## src/rtl/truth_table_sweeper_if.sv

```systemverilog
// Bus bundle for the truth table sweeper:
// start/status, breadboard drive/capture and the row buffer read port.
interface truth_table_sweeper_if #(
  parameter int RES_W = 10
);
  logic             start;
  logic             w;
  logic             x;
  logic             y;
  logic             z;
  logic [RES_W-1:0] r_in;
  logic             busy;
  logic             done;
  logic [15:0]      sig;
  logic [3:0]       rd_addr;
  logic [RES_W-1:0] rd_data;

  modport master (
    output start, r_in, rd_addr,
    input  w, x, y, z, busy, done, sig, rd_data
  );

  modport slave (
    input  start, r_in, rd_addr,
    output w, x, y, z, busy, done, sig, rd_data
  );
endinterface

```

## src/rtl/truth_table_sweeper.sv

```systemverilog
// Walks the breadboard through all 16 input rows, captures each
// result into a row buffer and folds it into a rotating signature.
module truth_table_sweeper #(
  parameter int SETTLE_CYCLES = 3,
  parameter int RES_W         = 10
) (
  input logic clk,
  input logic rst,
  truth_table_sweeper_if.slave bus
);

  typedef enum logic [1:0] {
    S_IDLE,
    S_SETTLE,
    S_SAMPLE,
    S_DONE
  } state_t;

  localparam logic [3:0] LP_LAST = 4'(SETTLE_CYCLES - 1);

  state_t           r_state;
  state_t           w_state_nxt;
  logic [3:0]       r_idx;
  logic [3:0]       w_idx_nxt;
  logic [3:0]       r_cnt;
  logic [3:0]       w_cnt_nxt;
  logic [15:0]      r_sig;
  logic [15:0]      w_sig_nxt;
  logic             r_busy;
  logic             w_busy_nxt;
  logic             r_done;
  logic             w_done_nxt;
  logic             w_we;
  logic [RES_W-1:0] r_buf [16];

  // State and control registers; reset aborts any sweep at once
  always_ff @(posedge clk or posedge rst) begin
    if (rst) begin
      r_state <= S_IDLE;
      r_idx   <= '0;
      r_cnt   <= '0;
      r_sig   <= '0;
      r_busy  <= 1'b0;
      r_done  <= 1'b0;
    end else begin
      r_state <= w_state_nxt;
      r_idx   <= w_idx_nxt;
      r_cnt   <= w_cnt_nxt;
      r_sig   <= w_sig_nxt;
      r_busy  <= w_busy_nxt;
      r_done  <= w_done_nxt;
    end
  end

  // Next-state logic: settle each row, then sample it
  always_comb begin
    w_state_nxt = r_state;
    w_idx_nxt   = r_idx;
    w_cnt_nxt   = r_cnt;
    w_sig_nxt   = r_sig;
    w_busy_nxt  = r_busy;
    w_done_nxt  = r_done;
    w_we        = 1'b0;
    unique case (r_state)
      S_IDLE, S_DONE: begin
        if (bus.start) begin
          w_idx_nxt   = '0;
          w_cnt_nxt   = '0;
          w_sig_nxt   = '0;
          w_busy_nxt  = 1'b1;
          w_done_nxt  = 1'b0;
          w_state_nxt = S_SETTLE;
        end
      end
      S_SETTLE: begin
        w_cnt_nxt = r_cnt + 4'd1;
        if (r_cnt == LP_LAST) begin
          w_state_nxt = S_SAMPLE;
        end
      end
      S_SAMPLE: begin
        w_we      = 1'b1;
        w_sig_nxt = {r_sig[14:0], r_sig[15]} ^ 16'(bus.r_in);
        if (r_idx == 4'd15) begin
          w_busy_nxt  = 1'b0;
          w_done_nxt  = 1'b1;
          w_state_nxt = S_DONE;
        end else begin
          w_idx_nxt   = r_idx + 4'd1;
          w_cnt_nxt   = '0;
          w_state_nxt = S_SETTLE;
        end
      end
      default: w_state_nxt = S_IDLE;
    endcase
  end

  // Row buffer: cleared by reset, written only when sampling
  always_ff @(posedge clk or posedge rst) begin
    if (rst) begin
      for (int i = 0; i < 16; i++) begin
        r_buf[i] <= '0;
      end
    end else if (w_we) begin
      r_buf[r_idx] <= bus.r_in;
    end
  end

  assign bus.w       = r_idx[3];
  assign bus.x       = r_idx[2];
  assign bus.y       = r_idx[1];
  assign bus.z       = r_idx[0];
  assign bus.busy    = r_busy;
  assign bus.done    = r_done;
  assign bus.sig     = r_sig;
  assign bus.rd_data = r_buf[bus.rd_addr];

endmodule

```

## src/flat_wrapper.sv

```systemverilog
// flat-port wrapper written by rule: the top's interface ports become plain ports
module truth_table_sweeper_flat 
#(
  parameter int SETTLE_CYCLES = 3,
  parameter int RES_W         = 10
)
  (clk, rst, bus_start, bus_r_in, bus_rd_addr, bus_w, bus_x, bus_y, bus_z, bus_busy, bus_done, bus_sig, bus_rd_data);
  truth_table_sweeper_if #(.RES_W(RES_W)) bus_i ();
  input logic clk;
  input logic rst;
  input wire logic [$bits(bus_i.start)-1:0] bus_start;
  input wire logic [$bits(bus_i.r_in)-1:0] bus_r_in;
  input wire logic [$bits(bus_i.rd_addr)-1:0] bus_rd_addr;
  output wire logic [$bits(bus_i.w)-1:0] bus_w;
  output wire logic [$bits(bus_i.x)-1:0] bus_x;
  output wire logic [$bits(bus_i.y)-1:0] bus_y;
  output wire logic [$bits(bus_i.z)-1:0] bus_z;
  output wire logic [$bits(bus_i.busy)-1:0] bus_busy;
  output wire logic [$bits(bus_i.done)-1:0] bus_done;
  output wire logic [$bits(bus_i.sig)-1:0] bus_sig;
  output wire logic [$bits(bus_i.rd_data)-1:0] bus_rd_data;
  assign bus_i.start = bus_start;
  assign bus_i.r_in = bus_r_in;
  assign bus_i.rd_addr = bus_rd_addr;
  assign bus_w = bus_i.w;
  assign bus_x = bus_i.x;
  assign bus_y = bus_i.y;
  assign bus_z = bus_i.z;
  assign bus_busy = bus_i.busy;
  assign bus_done = bus_i.done;
  assign bus_sig = bus_i.sig;
  assign bus_rd_data = bus_i.rd_data;
  truth_table_sweeper #(.SETTLE_CYCLES(SETTLE_CYCLES), .RES_W(RES_W)) u_core (.clk(clk), .rst(rst), .bus(bus_i));
endmodule
```

## config.mk

```make
export PLATFORM = ihp-sg13g2
export DESIGN_NAME = truth_table_sweeper_flat
export DESIGN_NICKNAME = d
export VERILOG_FILES = /design/src/rtl/truth_table_sweeper_if.sv /design/src/rtl/truth_table_sweeper.sv /design/src/flat_wrapper.sv
export SDC_FILE = /design/constraint.sdc
export NUM_CORES = 1
export LEC_CHECK = 0
export BUFFER_PORTS_ARGS = -buffer_cell sg13g2_buf_2
export CAP_MARGIN = 30
export CORE_MARGIN = 17
export CORE_UTILIZATION = 40
export CTS_BUF_LIST = sg13g2_buf_8
export DETAILED_ROUTE_END_ITERATION = 16
export PLACE_DENSITY = 0.61
export SLEW_MARGIN = 20
export SYNTH_ARGS = -nofsm -noshare
export SYNTH_HDL_FRONTEND = slang
export SYNTH_SLANG_ARGS = --single-unit
```

## constraint.sdc

```tcl
create_clock -name clk -period 3.8 [get_ports clk]
set_input_delay 0.19 -clock clk [delete_from_list [all_inputs] [get_ports clk]]
set_output_delay 0.19 -clock clk [all_outputs]
set_load 0.1 [all_outputs]
```

==> impl_metrics.env <==
export IMPL_status="finished with violations"
export IMPL_violations="max-fanout violations"
export IMPL_routed_wl_metal3_um=13390
export IMPL_power_total_mw=5.486
export IMPL_sw_frac_of_total=0.2107
export IMPL_ys_ff_latch=188
export IMPL_grt_first_pass_wirelength_um=43440
export IMPL_drv_fanout=1
export IMPL_antenna_cells=0
export IMPL_crit_path_max_incr_delay_ns=0.31
export IMPL_io_buffers=48
export IMPL_yosys_warnings=1
export IMPL_cts_sinks=188
export IMPL_routed_via_count=5242
export IMPL_fillers=2178
export IMPL_cp_max_fo=8
export IMPL_critPathRequiredTime_ns=3.61
export IMPL_cts_root_buf="buf_8"
export IMPL_die_area_sq_um=54540
export IMPL_leakage_nw=1474
export IMPL_start_kind="primary input"
export IMPL_vias_per_cell=6.989
export IMPL_ys_dominant_reg_cell="dfrbpq_1"
export IMPL_crit_top_cell="buf_1"
export IMPL_yosys_top_cells_area="dfrbpq_1 (58%), mux2_1 (18%), mux4_1 (9.6%)"
export IMPL_syn_nets=639
export IMPL_grt_usage=0.06977
export IMPL_hold_violations=0
export IMPL_crit_chain="buf_2 -> buf_1 -> buf_1 -> buf_1 -> mux4_1 -> a22oi_1 -> nand2_1 -> buf_2"
export IMPL_critPathArrivalTime_ns=1.80
export IMPL_yosysTopAreaCellShare=0.5783
export IMPL_multiInputGateArea_sq_um=5960
export IMPL_crit_buf_inv=5
export IMPL_seq_area_sq_um=9210
export IMPL_drt_iter0_drc=259
export IMPL_cts_buffers=49
export IMPL_syn_cell_area_sq_um=15930
export IMPL_critPathKind="in -> out"
export IMPL_fin_crit_sh=0.5234
export IMPL_synth_distinct_cells=29
export IMPL_rsz0062_at_grt="false"
export IMPL_pwr_share_comb=0.145
export IMPL_finish_utilization=0.4466
export IMPL_cp_slowest_cell="buf_1"
export IMPL_power_density_nw_per_um2=313.7
export IMPL_drt_metal2_wl_um=14660
export IMPL_cap_violations=0
export IMPL_tns_ns=0
export IMPL_start_util=0.4068
export IMPL_routed_wl_um=28200
export IMPL_tightest_slew_ns=0.4465
export IMPL_synth_top_area_cell="dfrbpq_1"
export IMPL_first_global_vias=5871
export IMPL_antenna_found_initial=0
export IMPL_grt_ovfl_total=0
export IMPL_internal_power_mw=4.328
export IMPL_die_y_um=233.5
export IMPL_min_period_ns=1.989
export IMPL_firstDrtPassIters=4
export IMPL_p_clk_frac=0.275
export IMPL_htreeDepth=5
export IMPL_drc=0
export IMPL_final_nets=765
export IMPL_clock_skew_ns=0.005898
export IMPL_top_layer="Metal4"
export IMPL_clock_latency_ns=0.31
export IMPL_routed_wl_metal4_um=147
export IMPL_maxSlewViolCount=0
export IMPL_hold_path_class="in -> reg"
export IMPL_dieWidth_um=233.5
export IMPL_grt_max_degree=17
export IMPL_stdcell_area_sq_um=17490
export IMPL_hold_buffers=0
export IMPL_ir_worst_vdd_mv=2.881
export IMPL_ctsResizeCount=0
export IMPL_drive_above_1_share=0.1387
export IMPL_std_cell_rows=52
export IMPL_ant_nets=0
export IMPL_holdWs_ns=0.1097
export IMPL_power_frac_seq=0.580
export IMPL_clkTransAtPathRegs_ns=0.03
export IMPL_tap_cells=0
export IMPL_clockBufferDepth=3
export IMPL_netlist_instances=622
export IMPL_place_hpwl_um=20970
export IMPL_ioPinCount=49
export IMPL_syn2layout_area_growth_pct=9.797
export IMPL_switchingPower_mw=1.156
export IMPL_end_kind="primary output"
export IMPL_core_sq_um=39150
export IMPL_setup_viol=0
export IMPL_gp_congestion=0.5089
export IMPL_routedWlPerCell_um=37.60
export IMPL_maxSlewHeadroom=0.8219
export IMPL_place_area_sq_um=16310
export IMPL_max_freq_ghz=0.5028
export IMPL_crit_family="buffers and inverters"
export IMPL_tritoncts="done"
export IMPL_avgSynthCellArea_sq_um=25.61
export IMPL_seq_area_frac_synth=0.5783
export IMPL_post_cts_setup_buffer_count=0
sequential cells by signal, summed over array words and instances, names as in the netlist:
signal           cells
u_core.bus.done      1
u_core.r_idx         4
u_core.r_buf       160
u_core.bus.sig      16
u_core.bus.busy      1
u_core.r_state       2
u_core.r_cnt         4
layout make-up:
type                    count  share of cell area
clock buffers              49             0.06609
clock inverters             4            0.001245
inverters                   9            0.002801
multi-input cells         362              0.3408
flip-flops and latches    188              0.5267
repair buffers            138             0.06236
Yosys cell counts (3+ instances only):
master    instances
buf_1            23
a22oi_1          21
nand2b_1          7
nor2b_1           3
buf_2            23
buf_4            10
xnor2_1          10
and2_1            5
o21ai_1          28
nor2_1           16
or2_1             6
inv_1             9
mux2_1          160
dfrbpq_1        188
nand2_1          32
nand3_1           9
buf_8             6
a21oi_1           8
nand3b_1          3
mux4_1           40
a21o_1            4
metal layers:
layer	vias up	GRT usage
Metal2	2503	0.1624
Metal4	0	0
Metal1	2690	-
Metal5	-	0
Metal3	49	0.1206
cell families (layout without fill, tap and decap cells):
group,after synthesis,count (layout),synth area share
buf+inv,72,200,0.04751
simple gates,89,89,0.04728
mux,200,200,0.2780
xor+xnor,10,10,0.009114
flops,188,188,0.5783
compound gates,63,63,0.03982
worst register-to-register path, stage delays in order (launching register included):
cell and delay (ns):
dfrbpq_1 0.19, buf_1 0.16, nor2b_2 0.18, nand2_1 0.10, nor2_1 0.35, buf_1 0.35, mux2_1 0.23
power by group through the flow:
stage,clock network (mW),logic (mW),registers [mW]
final,1.51,0.797,3.18
after global placement,0,0.783,3.19
after floorplan,0,0.561,3.31
after CTS,1.52,0.804,3.18
after detailed placement,0,0.801,3.20
after global routing,1.60,0.862,3.20
final timing paths:
check	to	cells after the start	slack, ns	start
setup / recovery	bus_rd_data[3]	8	1.81	bus_rd_addr[2]
max in group asynchronous	u_core.r_buf[103]$_DFFE_PP0P_	7	2.41	rst
setup reg to reg	u_core.r_buf[82]$_DFFE_PP0P_	6	2.13	u_core.r_idx[0]$_DFFE_PP0P_
hold / removal	u_core.r_buf[6]$_DFFE_PP0P_	2	0.11	bus_r_in[6]
hold reg to reg	u_core.bus.busy$_DFFE_PP0P_	2	0.29	u_core.bus.busy$_DFFE_PP0P_
min in group asynchronous	u_core.r_buf[57]$_DFFE_PP0P_	2	0.21	rst
placed cells by master, fill, tap and decap left out, types with 3 or more instances in the layout:
cell type    n
nand2b_1     7
buf_1       89
nand3_1      9
a21o_1       4
a21oi_1      8
a22oi_1     21
nor2b_1      3
mux2_1     160
and2_1       5
buf_2       49
mux4_1      40
nand3b_1     3
nand2_1     32
nor2_1      16
xnor2_1     10
inv_1       13
o21ai_1     28
or2_1        6
dfrbpq_1   188
buf_8       49
stage by stage:
stage	setup slack, ns	std cells
after CTS	1.782	750
after floorplan	0.2118	622
after global placement	1.816	697
final	1.811	750
after global routing	1.685	750
after detailed placement	1.785	697
(Power assumes the default switching activity.)
